$ cat src/rtl/uart_hamming_transmitter_pkg.sv
// Shared definitions for the Hamming(7,4) UART link: frame state encoding,
// codeword width and default oversampling ratio.
package uart_hamming_transmitter_pkg;

    typedef enum logic [1:0] {
        ST_IDLE  = 2'd0,
        ST_START = 2'd1,
        ST_DATA  = 2'd2,
        ST_STOP  = 2'd3
    } tx_state_t;

    localparam int HAMMING_BITS       = 7;
    localparam int DEFAULT_OVERSAMPLE = 8;

endpackage

$ cat src/rtl/uart_hamming_transmitter_encoder.sv
// Combinational Hamming(7,4) encoder: {d4,d3,d2,d1} -> {d4,d3,d2,p3,d1,p2,p1}.
module uart_hamming_transmitter_encoder
    import uart_hamming_transmitter_pkg::*;
(
    input  logic [3:0]              i_data,
    output logic [HAMMING_BITS-1:0] o_codeword
);

    logic w_d1, w_d2, w_d3, w_d4;
    logic w_p1, w_p2, w_p3;

    assign w_d1 = i_data[0];
    assign w_d2 = i_data[1];
    assign w_d3 = i_data[2];
    assign w_d4 = i_data[3];

    assign w_p1 = w_d1 ^ w_d2 ^ w_d4;
    assign w_p2 = w_d1 ^ w_d3 ^ w_d4;
    assign w_p3 = w_d2 ^ w_d3 ^ w_d4;

    assign o_codeword = {w_d4, w_d3, w_d2, w_p3, w_d1, w_p2, w_p1};

endmodule

$ cat src/rtl/uart_hamming_transmitter.sv
// Hamming(7,4) UART transmitter: accepts a nibble, sends start, 7 codeword
// bits LSB first and stop, each bit held for OVERSAMPLE ena ticks.
module uart_hamming_transmitter
    import uart_hamming_transmitter_pkg::*;
#(
    parameter int OVERSAMPLE = DEFAULT_OVERSAMPLE
) (
    input  logic       clk,
    input  logic       rst_n,
    input  logic       ena,
    input  logic [3:0] data_in,
    input  logic       data_valid,
    output logic       data_ready,
    output logic       tx,
    output logic       busy,
    output logic       tx_done,
    output logic [2:0] state_out
);

    localparam int            TW       = (OVERSAMPLE > 1) ? $clog2(OVERSAMPLE) : 1;
    localparam logic [TW-1:0] TICK_MAX = TW'(OVERSAMPLE - 1);
    localparam logic [2:0]    LAST_BIT = 3'(HAMMING_BITS - 1);

    tx_state_t               r_state, w_state_nxt;
    logic [TW-1:0]           r_tick, w_tick_nxt;
    logic [2:0]              r_bit, w_bit_nxt;
    logic [HAMMING_BITS-1:0] r_shreg, w_shreg_nxt;
    logic [HAMMING_BITS-1:0] w_codeword;
    logic                    r_tx, w_tx_nxt;
    logic                    r_done, w_done_nxt;
    logic                    w_bit_end;

    uart_hamming_transmitter_encoder u_encoder (
        .i_data     (data_in),
        .o_codeword (w_codeword)
    );

    assign w_bit_end = ena && (r_tick == TICK_MAX);

    always_ff @(posedge clk or negedge rst_n) begin
        if (!rst_n) begin
            r_state <= ST_IDLE;
            r_tick  <= '0;
            r_bit   <= '0;
            r_shreg <= '0;
            r_tx    <= 1'b1;
            r_done  <= 1'b0;
        end else begin
            r_state <= w_state_nxt;
            r_tick  <= w_tick_nxt;
            r_bit   <= w_bit_nxt;
            r_shreg <= w_shreg_nxt;
            r_tx    <= w_tx_nxt;
            r_done  <= w_done_nxt;
        end
    end

    always_comb begin
        w_state_nxt = r_state;
        w_tick_nxt  = r_tick;
        w_bit_nxt   = r_bit;
        w_shreg_nxt = r_shreg;
        w_tx_nxt    = r_tx;
        w_done_nxt  = 1'b0;

        // The tick counter only runs inside a frame; acceptance itself is not a tick.
        if ((r_state != ST_IDLE) && ena) begin
            w_tick_nxt = w_bit_end ? '0 : r_tick + TW'(1);
        end

        case (r_state)
            ST_IDLE: begin
                w_tx_nxt = 1'b1;
                if (data_valid) begin
                    w_shreg_nxt = w_codeword;
                    w_state_nxt = ST_START;
                    w_tick_nxt  = '0;
                    w_tx_nxt    = 1'b0;
                end
            end
            ST_START: begin
                if (w_bit_end) begin
                    w_state_nxt = ST_DATA;
                    w_bit_nxt   = '0;
                    w_tx_nxt    = r_shreg[0];
                end
            end
            ST_DATA: begin
                if (w_bit_end) begin
                    if (r_bit == LAST_BIT) begin
                        w_state_nxt = ST_STOP;
                        w_tx_nxt    = 1'b1;
                    end else begin
                        // tx takes the bit that becomes shreg[0] after this shift.
                        w_shreg_nxt = r_shreg >> 1;
                        w_bit_nxt   = r_bit + 3'd1;
                        w_tx_nxt    = r_shreg[1];
                    end
                end
            end
            ST_STOP: begin
                if (w_bit_end) begin
                    w_state_nxt = ST_IDLE;
                    w_tx_nxt    = 1'b1;
                    w_done_nxt  = 1'b1;
                end
            end
            default: begin
                w_state_nxt = ST_IDLE;
                w_tx_nxt    = 1'b1;
            end
        endcase
    end

    assign data_ready = (r_state == ST_IDLE);
    assign busy       = (r_state != ST_IDLE);
    assign tx         = r_tx;
    assign tx_done    = r_done;
    assign state_out  = {1'b0, r_state};

endmodule

$ cat config.mk
export PLATFORM = ihp-sg13g2
export DESIGN_NAME = uart_hamming_transmitter
export DESIGN_NICKNAME = d
export VERILOG_FILES = /design/src/rtl/uart_hamming_transmitter_pkg.sv /design/src/rtl/uart_hamming_transmitter_encoder.sv /design/src/rtl/uart_hamming_transmitter.sv
export SDC_FILE = /design/constraint.sdc
export NUM_CORES = 1
export LEC_CHECK = 0
export BUFFER_PORTS_ARGS = -buffer_cell sg13g2_buf_2
export CAP_MARGIN = 20
export CORE_AREA = 20 20 83 86
export DETAILED_ROUTE_END_ITERATION = 7
export DIE_AREA = 0 0 103 106
export HOLD_SLACK_MARGIN = 0.08
export PLACE_DENSITY_LB_ADDON = 0.1
export SKIP_CTS_REPAIR_TIMING = 1
export SLEW_MARGIN = 20
export SYNTH_ARGS = -nofsm -noshare
export SYNTH_HDL_FRONTEND = slang
export SYNTH_SLANG_ARGS = --single-unit
export TNS_END_PERCENT = 100
$ cat constraint.sdc
create_clock -name clk -period 1.74 [get_ports clk]
set_clock_uncertainty 0.1 [all_clocks]
set_input_delay 0 -clock clk [delete_from_list [all_inputs] [get_ports clk]]
set_output_delay 0 -clock clk [all_outputs]
set_load 0.01 [all_outputs]
==> results of run 1 <==
## through the flow
stage                     hold WS [ns]  total power [W]  instances  utilization [%]
final                            0.196          0.00141        127             53.0
after CTS                       -0.111          0.00139        119             49.5
after floorplan               -0.00299          0.00116         99                -
after global routing             0.234          0.00150        127             53.0
after detailed placement        0.0960          0.00124        111             47.9
after global placement          0.0932          0.00124        111             47.9
## path summary, 6_finish.rpt
check | slack (ns) | start | end
max in group asynchronous | 0.99 | rst_n | r_state[1]
max | 0.38 | r_state[0] | r_tick[0]
min | 0.20 | r_shreg[6] | r_shreg[6]
max reg2reg | 0.38 | r_state[0] | r_tick[0]
min in group asynchronous | 0.26 | rst_n | r_shreg[4]
min reg2reg | 0.20 | r_shreg[6] | r_shreg[6]
## cell usage after synthesis (all sizes together), types with 2 or more instances
master	number
dfrbpq	17
o21ai	13
mux2	10
inv	8
nand2	8
buf	6
nor2	6
a22oi	4
xnor2	4
xor2	4
nand3	3
a21o	2
a21oi	2
nand3b	2
nor3	2
## cell families after synthesis
family                 Yosys count  synth area share, %
other                            1                0.418
multiplexers                    10                 10.4
AND/OR/NAND/NOR                 27                 14.2
flip-flops                      17                 47.9
AO/OA/AOI/OAI                   22                 12.6
XOR/XNOR                         8                 6.68
buffers and inverters           14                 7.73
## state kept, by name (all words and copies together), names as in the netlist
| register | count |
|---|---|
| r_shreg | 7 |
| r_bit | 3 |
| r_tick | 3 |
| r_state | 2 |
| tx | 1 |
| tx_done | 1 |
## power by group through the flow
| stage | registers (W) | logic [W] | clock network (W) |
|---|---|---|---|
| 2_1_floorplan | 0.000834 | 0.000321 | 0 |
| 3_3_place_gp | 0.000865 | 0.000374 | 0 |
| 3_5_place_dp | 0.000866 | 0.000373 | 0 |
| 4_1_cts | 0.000857 | 0.000375 | 0.000163 |
| 5_1_grt | 0.000874 | 0.000445 | 0.000180 |
| 6_report | 0.000856 | 0.000398 | 0.000159 |
## area by class of cell
class                      count  area share, %
clock buffer                   5           2.27
clock inverter                 3          0.817
inverter                       8           2.45
multi-input combinational     67           38.2
sequential                    17           41.7
tie                            1          0.363
timing repair buffer          26           14.2
## layer usage
layer	wire [µm]	share of wire, %
Metal5	0	0
Metal4	33	1.2
Metal3	1420	49
Metal2	1410	49
## worst reg2reg max path: cells and delay by family, from the launching register on
kind	cells	stage delay (ns)
buffers and inverters	1	0.40
DFF	1	0.28
AOI/OAI and AO/OA	2	0.17
and+or+nand+nor	2	0.29
==> metrics list, run 1 <==
- CTS max path bufs: 2
- Number of nets at the end of the flow: 134
- Die boundary width: 103 µm
- During tapcell insertion the tool placed 0 well taps.
- Ports placed on the boundary: 15
* Drt first pass iters: 4
- Counting instances, the worst hold path has a depth of 2.
- For the worst flop-to-flop path, the logic depth is 5.
- Along the worst path, the maximum fanout reaches 8.
- Final worst-path cycle share: 77.9%
* Final Hold Viols: 0
- Clock share of power: 11.3%
- Area share of the largest cell type after synthesis: 47.9%
- Grouping stages by cell kind, the critical path spends the most delay in buffers and inverters.
* First-pass GRT wire length: 4.55 mm
- Top library cells by usage in the layout, fill and taps aside: 18 x buf_2, 17 x dfrbpq_1, 13 x o21ai_1, 10 x inv_1, 10 x mux2_1
- Compared with the post-synthesis result, the final layout area differs by 15.0%.
* Synthesized netlist net count: 107
* Pin count of the biggest net entering global routing: 9
- By startpoint and endpoint, the worst setup path is classified as flop to flop.
- The number of buffers and inverters on the critical path is 1.
* Part of the total power dissipated in sequential elements: 60.6%
* Remaining Overflow, GRT: 0
- Most used cell, CP: o21ai_1
* Area after detailed placement: 1810 µm²
- Wire per inst: 22.6 µm
- At the end of routability-driven placement, the weighted congestion stood at 0.494.
- By area the synthesized netlist is led by dfrbpq_1 48%, mux2_1 10%, o21ai_1 6.8%.
- Num Clock Sinks: 17
- For the pin with the worst max-slew slack, the measured transition is 0.326 ns.
* Share of final-layout standard cells stronger than drive strength 1: 17.3%
* Sequential area share after synthesis: 47.9%
- Global routing used 0% of the available Metal4 tracks.
- Most common library cell in the layout ignoring fill and taps: buf_2
* Combined area of the multi-input logic cells: 764 µm²
- Initial antenna violation count: 0
* Post-synthesis area per instance: 17.6 µm²
* P_sw: 0.000376 W
- In the routed layout, each cell is associated on average with a via count of 5.91.
* Crit path arrival time: 1.33 ns
- Cell area after layout: 2000 µm²
- The H-tree was split into 2 levels.
- Number of logic stages on the critical path including buffering: 5
- Antenna cell count: 0
* CTS Root Cell: buf_2
* Starting Density: 46.1%
* Vert. Die Dim: 106 µm
- TritonCTS built the clock tree.
* Critical Path Sink Type: flop
- Most area-hungry cell type in the Yosys netlist: dfrbpq_1
- Max VDD drop: 3.24 mV
* Area of the core region: 3770 µm²
- Clock-pin slew on the worst setup and hold paths: 0.06 ns
- After the first detailed-routing iteration, the DRC count stood at 47.
* Number of max-fanout violations in the final report: 0
* Setup ws final: 0.385 ns
- Cell chain of the critical path: or2_1 -> nor2_1 -> o21ai_1 -> o21ai_1 -> dlygate4sd3_1
* Count of distinct cell types in the synthesized netlist: 28
- Setup repair after global routing left no endpoint under its margin.
- The min-delay analysis places its worst path in the category flop to flop.
* Area taken by flip-flops and latches: 833 µm²
* Post-detailed-placement half-perimeter wirelength: 2.06 mm
- Per report_power, the combinational group accounts for 28.2% of the total.
* Post-route ant nets: 0
* Leak: 119 nW
* Status: finished clean
* Slowest CP cell: dlygate4sd3_1
- In the synthesized netlist, the number of instances is 99.
- Power Internal: 0.00104 W
- Die Footprint: 10900 µm²
* Number of violations of the max-capacitance limit: 0
* Number of placement rows: 16
* Switching share of power: 26.6%
- Fraction of Metal3 tracks used by global routing: 7.31%
- Fill cell count: 227
- In this run the power density over the cells is 707 nW/µm².
* GRT Total Usage: 4.03%
* Post-Syn Area: 1740 µm²
- Among all flip-flop cells after synthesis, the most frequent one is dfrbpq_1.
- Min Clock Period, post-route: 1.36 ns
* Final setup fails: 0
* Port Buffers: 13
* Maximum cell stage delay along the critical path: 0.40 ns
* Worst-skew pair later-pin latency: 0.19 ns
- FMAX: 738 MHz
- Relative slew slack: 87.0%
* Flop and latch count out of synthesis: 17
* Critical path startpoint category: flop
- Max-slew violations: 0
- In the routed design, unresolved DRC markers number 0.
- For this run, the number of Yosys warnings is 1.
- For this block, the routed nets add up to 2.86 mm of wire.
- Number of clock buffers inserted by TritonCTS: 5
- For the worst setup path, the data required time is 1.72 ns.
- In this run the most used layer during global routing was Metal2.
- Detailed routing inserted a total of 750 vias.
* Setup TNS after final layout: 0 ns
- Before CTS, the worst setup slack after placement is 0.530 ns.
- In the global route stage, Metal2 resource usage came out at 9.01%.
- Via count of the first global-routing pass: 791
Note: power is estimated with default switching activity, not from simulation.
==> inputs of run 2 (changes only) <==
- ABC_AREA: not set -> 1
- clock period: 1.74 -> 1.18 ns (I/O delays scaled with it)
==> metrics list, run 2 <==
- A synthesized cell averages 13.7 µm².
* Parity-gate share of the synthesized area counting xor and xnor cells: 5.52%
- The net count of the finished layout is 171.
- Subtracting the final worst setup slack from the clock period gives 1.05 ns.
- Counting every sink on the clock net gives 17.
* Pwr/cell area: 1040 nW/µm²
* Top library cells by usage in the layout, fill and taps aside: 47 x nand2_1, 19 x buf_2, 16 x dfrbpq_1, 13 x inv_1, 10 x nand3_1
* Worst-margin pin slew: 0.235 ns
- Fill cell count: 215
- Via density per instance: 5.41
- Summing all placed instances gives a cell area of 1950 µm².
* Wire per inst: 18.8 µm
- Synthesized netlist net count: 142
- The worst setup path is captured at a flop.
- Relative slew slack: 90.6%
- The final hold violation count came to 0.
* GRT Total Usage: 4.37%
- Initial DRC count: 47
* Combined area of the multi-input logic cells: 894 µm²
- Pin count of the biggest net entering global routing: 9
- Remaining Overflow, GRT: 0
- Tap cell instance count: 0
- Setup repair after global routing missed its margin: no
- Final weighted congestion in routability-driven placement: 0.490
- Biggest regs: r_shreg x7, r_bit x3, r_tick x3
* Crit path arrival time: 1.03 ns
- The area growth from synthesis to layout is 15.7%.
- After legalization and detailed placement, the total HPWL measured 2.42 mm.
* Most common library cell in the layout ignoring fill and taps: nand2_1
* Final worst-path cycle share: 88.7%
* Drt drc: 0
* Dominant combinational cell family by area after synthesis: simple AND/OR/NAND/NOR gates
- Via count of the first global-routing pass: 878
* Area share of and/or/nand/nor cells after synthesis: 38.3%
* Most used flip-flop cell after synthesis: dfrbpq_1
- r_shreg holds more flip-flops than any other register.
* List of most frequent post-synthesis cells: 47 x nand2_1, 17 x dfrbpq_1, 10 x inv_1, 10 x nand3_1, 7 x nor2_1
* Vert. Die Dim: 106 µm
- The clock passes through at most 2 buffers.
- The number of antenna violations at the first check in global routing is 0.
- Leak: 113 nW
- Counting flops and latches in the post-synthesis netlist gives 17.
- For this run, the number of Yosys warnings is 1.
- Number of placement rows: 16
- Worst-skew pair later-pin latency: 0.20 ns
- Most used cell, CP: nand2_1
- Most area-hungry cell type in the Yosys netlist: dfrbpq_1
- Final setup fails: 0
* Flip-flop count of the largest register, all copies and words added: 7
- Critical path startpoint category: flop
- The worst hold path belongs to the class flop to flop.
* Sequential area share after synthesis: 45.2%
- IR analysis of the VDD net gives a maximum drop of 19.5 mV.
- Number of max-fanout violations in the final report: 0
- The most common cell in the synthesized netlist is nand2_1.
* Area share of the largest cell type after synthesis: 45.2%
* Die Footprint: 10900 µm²
- Post-synthesis compound-gate area fraction: 4.73%
- After synthesis, the share of cell area in mux cells is 0%.
- Summed over all failing endpoints, the final setup total negative slack is 0 ns.
- Maximum cell stage delay along the critical path: 0.21 ns
- Traced cell by cell, the critical path runs through nand2_1 -> inv_1 -> nand2_1 -> nor2_2 -> nand2_1 -> nand2_1 -> nand2_1.
- After clock tree synthesis, the clock-pin slew on the worst setup and hold paths is 0.06 ns.
- The run finished with clean final reports.
- The routed layout has 887 vias.
* Slowest CP cell: dfrbpq_1
* Crit path required time: 1.16 ns
* Routed wire length: 3.08 mm
- Ports placed on the boundary: 15
- Post-route ant nets: 0
- From left edge to right edge, the die measures 103 µm.
* H-tree levels: 2
- In this run the worst path has a maximum fanout of 4.
* Cell area after layout: 2130 µm²
- First-pass GRT wire length: 5.16 mm
- Yosys attributes the largest share of cell area to dfrbpq_1 45%, nand2_1 19%, nand3_1 4.9%.
- For this run, the detailed router's first-pass iteration total came to 4.
- FMAX: 955 MHz
- Across the run, the number of max-cap violations was 0.
- Clock tree from TritonCTS: done
* Final core occ: 56.4%
* Area taken by flip-flops and latches: 835 µm²
- Post-Syn Instances: 134
- Post-Syn Area: 1840 µm²
- Once the floorplan was initialized, standard cells occupied 48.8% of the core.
- Area of the core region: 3770 µm²
* Port Buffers: 13
* Max-slew violations: 0
- Share of final-layout standard cells stronger than drive strength 1: 18.9%
- The tree is rooted in a buf_2.
- Count of distinct cell types in the synthesized netlist: 23
- The worst setup path is of the flop to flop kind.
- Clock tree synthesis inserted a total of 5 buffers.
- Antenna cell count: 0
==> run 2: layout make-up <==
| type | instances | share of cell area [%] |
|---|---|---|
| clock buffer | 5 | 2.13 |
| timing repair buffer | 25 | 12.7 |
| inverter | 11 | 2.90 |
| multi-input combinational | 102 | 42.0 |
| tie | 1 | 0.341 |
| clock inverter | 3 | 0.767 |
| sequential | 17 | 39.2 |
==> run 2: routing by layer <==
metal	GRT usage, %	routed length [µm]	vias to the layer above	share of wire (%)
Metal5	0	0	-	0
Metal4	0	44	0	1.4
Metal3	7.11	1400	12	45
Metal2	10.9	1630	388	53
Metal1	-	-	487	-
==> run 2: metrics by stage <==
| step | instances | setup WS (ns) | hold WS (ns) | power [W] |
|---|---|---|---|---|
| final | 164 | 0.133 | 0.201 | 0.00222 |
| after global routing | 164 | 0.0240 | 0.213 | 0.00238 |
| after CTS | 157 | 0.0832 | -0.128 | 0.00222 |
| after detailed placement | 149 | 0.0987 | 0.0750 | 0.00199 |
| after global placement | 149 | 0.110 | 0.0766 | 0.00198 |
| after floorplan | 134 | 0.202 | -0.00299 | 0.00179 |
==> run 2: critical path: cells and delay by family (launching register included) <==
| kind | cells | cell delay [ns] |
|---|---|---|
| buf+inv | 1 | 0.05 |
| simple gates | 6 | 0.58 |
| flops | 1 | 0.21 |
==> run 2: path summary, 6_finish.rpt <==
| path | start | endpoint | slack, ns | depth (start not counted) |
|---|---|---|---|---|
| min in group asynchronous | rst_n | r_shreg[6] | 0.23 | 2 |
| max in group asynchronous | rst_n | r_shreg[0] | 0.45 | 3 |
| worst min-delay path | r_shreg[4] | r_shreg[4] | 0.20 | 2 |
| worst min register to register | r_shreg[4] | r_shreg[4] | 0.20 | 2 |
| worst max-delay path | r_tick[0] | r_bit[0] | 0.13 | 7 |
| worst max register to register | r_tick[0] | r_bit[0] | 0.13 | 7 |
==> run 2: report_power, final <==
group / internal, W / switching [W]
registers: 0.00111 / 0.000113
logic: 0.000329 / 0.000447
clock network: 0.0000918 / 0.000138
total: 0.00153 / 0.000698
==> run 2: kinds of logic after synthesis <==
family                    Yosys count
AOI/OAI and AO/OA                   9
DFF                                17
and+or+nand+nor                    86
xor gates and xnor gates            7
other                               1
buffers and inverters              14
==> inputs of run 3 (changes only) <==
- ABC_AREA: 1 -> not set
==> metrics list, run 3 (synthesis gave the netlist of run 1 again) <==
- Biggest regs: r_shreg x7, r_bit x3, r_tick x3
- Combinational cell fraction of total power: 29.0%
- In this run the register-to-register setup slack is 0.09 ns.
- Power Internal: 0.00152 W
- Critical path class: flop to flop
- First-pass GRT wire length: 4.53 mm
- The number of antenna diodes in the final layout is 0.
- From synthesis to final layout, the design area changed by 16.3%.
- Reg-to-reg critical path startpoint: r_state[0]
* Area of the core region: 3770 µm²
* Setup repair after global routing missed its margin: no
- Sum of routed wire segments on Metal2: 1.49 mm
* Number of cells after detailed placement: 116
- Global routing finished with a remaining overflow of 0.
* Port Buffers: 13
* Switching share of power: 26.5%
- Worst hold-check path type: flop to flop
- Flip-flop count of the largest register, all copies and words added: 7
- Die Footprint: 10900 µm²
* Number of max-fanout violations in the final report: 0
- Sequential cells burn 60.0% of the power.
- Final cell count without fillers: 131
- The count of nets left with antenna violations once routing finished came out at 0.
- The library cells used most frequently in the layout, excluding fill and tap cells, are 19 x buf_2, 17 x dfrbpq_1, 13 x o21ai_1, 10 x inv_1, 10 x mux2_1.
- Total Power Consumption: 0.00207 W
* Total length of routed Metal3 wires: 1.46 mm
- The flow ran to the end, and the final reports show no timing, DRC or antenna violations.
- Starting Density: 46.1%
- Total number of vias: 771
- In the global route stage, overall resource usage came out at 4.00%.
- Worst-margin pin slew: 0.228 ns
- The clock tree synthesis step divided the H-tree into 2 levels.
* Hold depth: 2
* Number of clock buffers inserted by TritonCTS: 5
- Pin count of the biggest net entering global routing: 9
* Leak: 120 nW
- The worst register-to-register path ends at r_bit[2].
- The net count of the finished layout is 138.
- Critical path startpoint category: flop
- Counting flops per register, the top entry is r_shreg.
* CTS Root Cell: buf_2
- CTS max path bufs: 2
- Minimum hold slack: 0.210 ns
* Initial antenna violation count: 0
- Dividing the detail-routed wire length by the instance count gives 22.7 µm.
- For this run, design rule violations remaining after detail routing come to 0.
- Most common library cell in the layout ignoring fill and taps: buf_2
- At the worst endpoint, the required time is 1.14 ns.
* Clock-pin slew on the worst setup and hold paths: 0.06 ns
- Number of violations of the max-capacitance limit: 0
* Relative slew slack: 90.9%
* Share of final-layout standard cells stronger than drive strength 1: 17.6%
- The wire-length estimate of the detail-placed layout is 2.23 mm.
* Tap cell instance count: 0
* Initial DRC count: 38
* Vert. Die Dim: 106 µm
* Max Fanout on Critical Path: 7
- The routed design could run at a clock period as short as 1.09 ns.
* Crit path arrival time: 1.05 ns
- Worst hold endpoint: r_shreg[6]
* Number of placement rows: 16
- Summed over all layers, the routed wires come to 2.97 mm.
* P_sw: 0.000549 W
- Final weighted congestion in routability-driven placement: 0.490
* FMAX: 920 MHz
* Clock share of power: 11.0%
- Max-slew violations: 0
- In the finished design, the share of the clock period the worst path needs comes to 92.1%.
* R2r worst-path depth: 5
- The worst-case IR drop observed on VDD is 4.17 mV.
- Die boundary width: 103 µm
- After detailed routing, the Metal4 layer carries 21 µm of wire.
* Critical Path Sink Type: flop
- For this run, the detailed router's first-pass iteration total came to 4.
- In this run the count of I/O pins placed on the die edge is 15.
* Pwr/cell area: 1030 nW/µm²
- Clock latency on the worst-skew pair, taken at its later pin, is 0.20 ns.
- Setup TNS after final layout: 0 ns
- Final setup fails: 0
* Fill cell count: 219
- The worst hold path begins at r_shreg[6].
* Via count of the first global-routing pass: 782
- TritonCTS built the clock tree.
- After detailed routing, the number of vias per cell comes to 5.89.
- Num Clock Sinks: 17
* Final Hold Viols: 0
## run 3: power groups by stage
stage	Sequential, W	Combinational (W)	Clock (W)
final	0.00125	0.000601	0.000228
after detailed placement	0.00125	0.000594	0
after floorplan	0.00123	0.000473	0
after global routing	0.00126	0.000664	0.000260
after CTS	0.00124	0.000593	0.000234
after global placement	0.00125	0.000588	0
## run 3: worst max path at each step
stage / from / end / slack, ns / cells after the start
after floorplan: r_state[1] / r_shreg[0] / 0.06 / 6
after global placement: r_tick[1] / r_shreg[0] / 0.15 / 4
after detailed placement: r_state[0] / r_bit[2] / 0.12 / 5
after CTS: r_state[0] / r_bit[2] / 0.10 / 5
after global routing: r_bit[1] / r_shreg[0] / 0.04 / 4
final: r_state[0] / r_bit[2] / 0.09 / 5
## run 3: critical path, stage by stage, from the launching register on
cell and delay, ns:
dfrbpq_1 0.21, buf_1 0.14, buf_1 0.15, nor4_1 0.18, a22oi_1 0.08, o21ai_1 0.09
## run 3: final cells by class
cell class	instances	area (µm²)	area share (%)
inverter	8	49.0	2.42
timing repair buffer	30	307	15.2
clock inverter	3	16.3	0.808
clock buffer	5	45.4	2.24
tie	1	7.26	0.359
sequential	17	833	41.2
multi-input combinational	67	764	37.8
## run 3: through the flow
step / utilization (%) / instance area [µm²] / setup slack, ns
floorplan: - / 1740 / 0.0601
CTS: 50.5 / 1910 / 0.105
detailed placement: 48.9 / 1850 / 0.124
finish: 53.6 / 2020 / 0.0932
global placement: 48.9 / 1850 / 0.150
global route: 53.6 / 2020 / 0.0405
## run 3: metal layers
metal | part of all wire (%) | vias up | global-route usage (%)
Metal1 | - | 415 | -
Metal4 | 0.71 | 0 | 0
Metal3 | 49 | 7 | 6.91
Metal5 | 0 | - | 0
Metal2 | 50 | 349 | 9.43
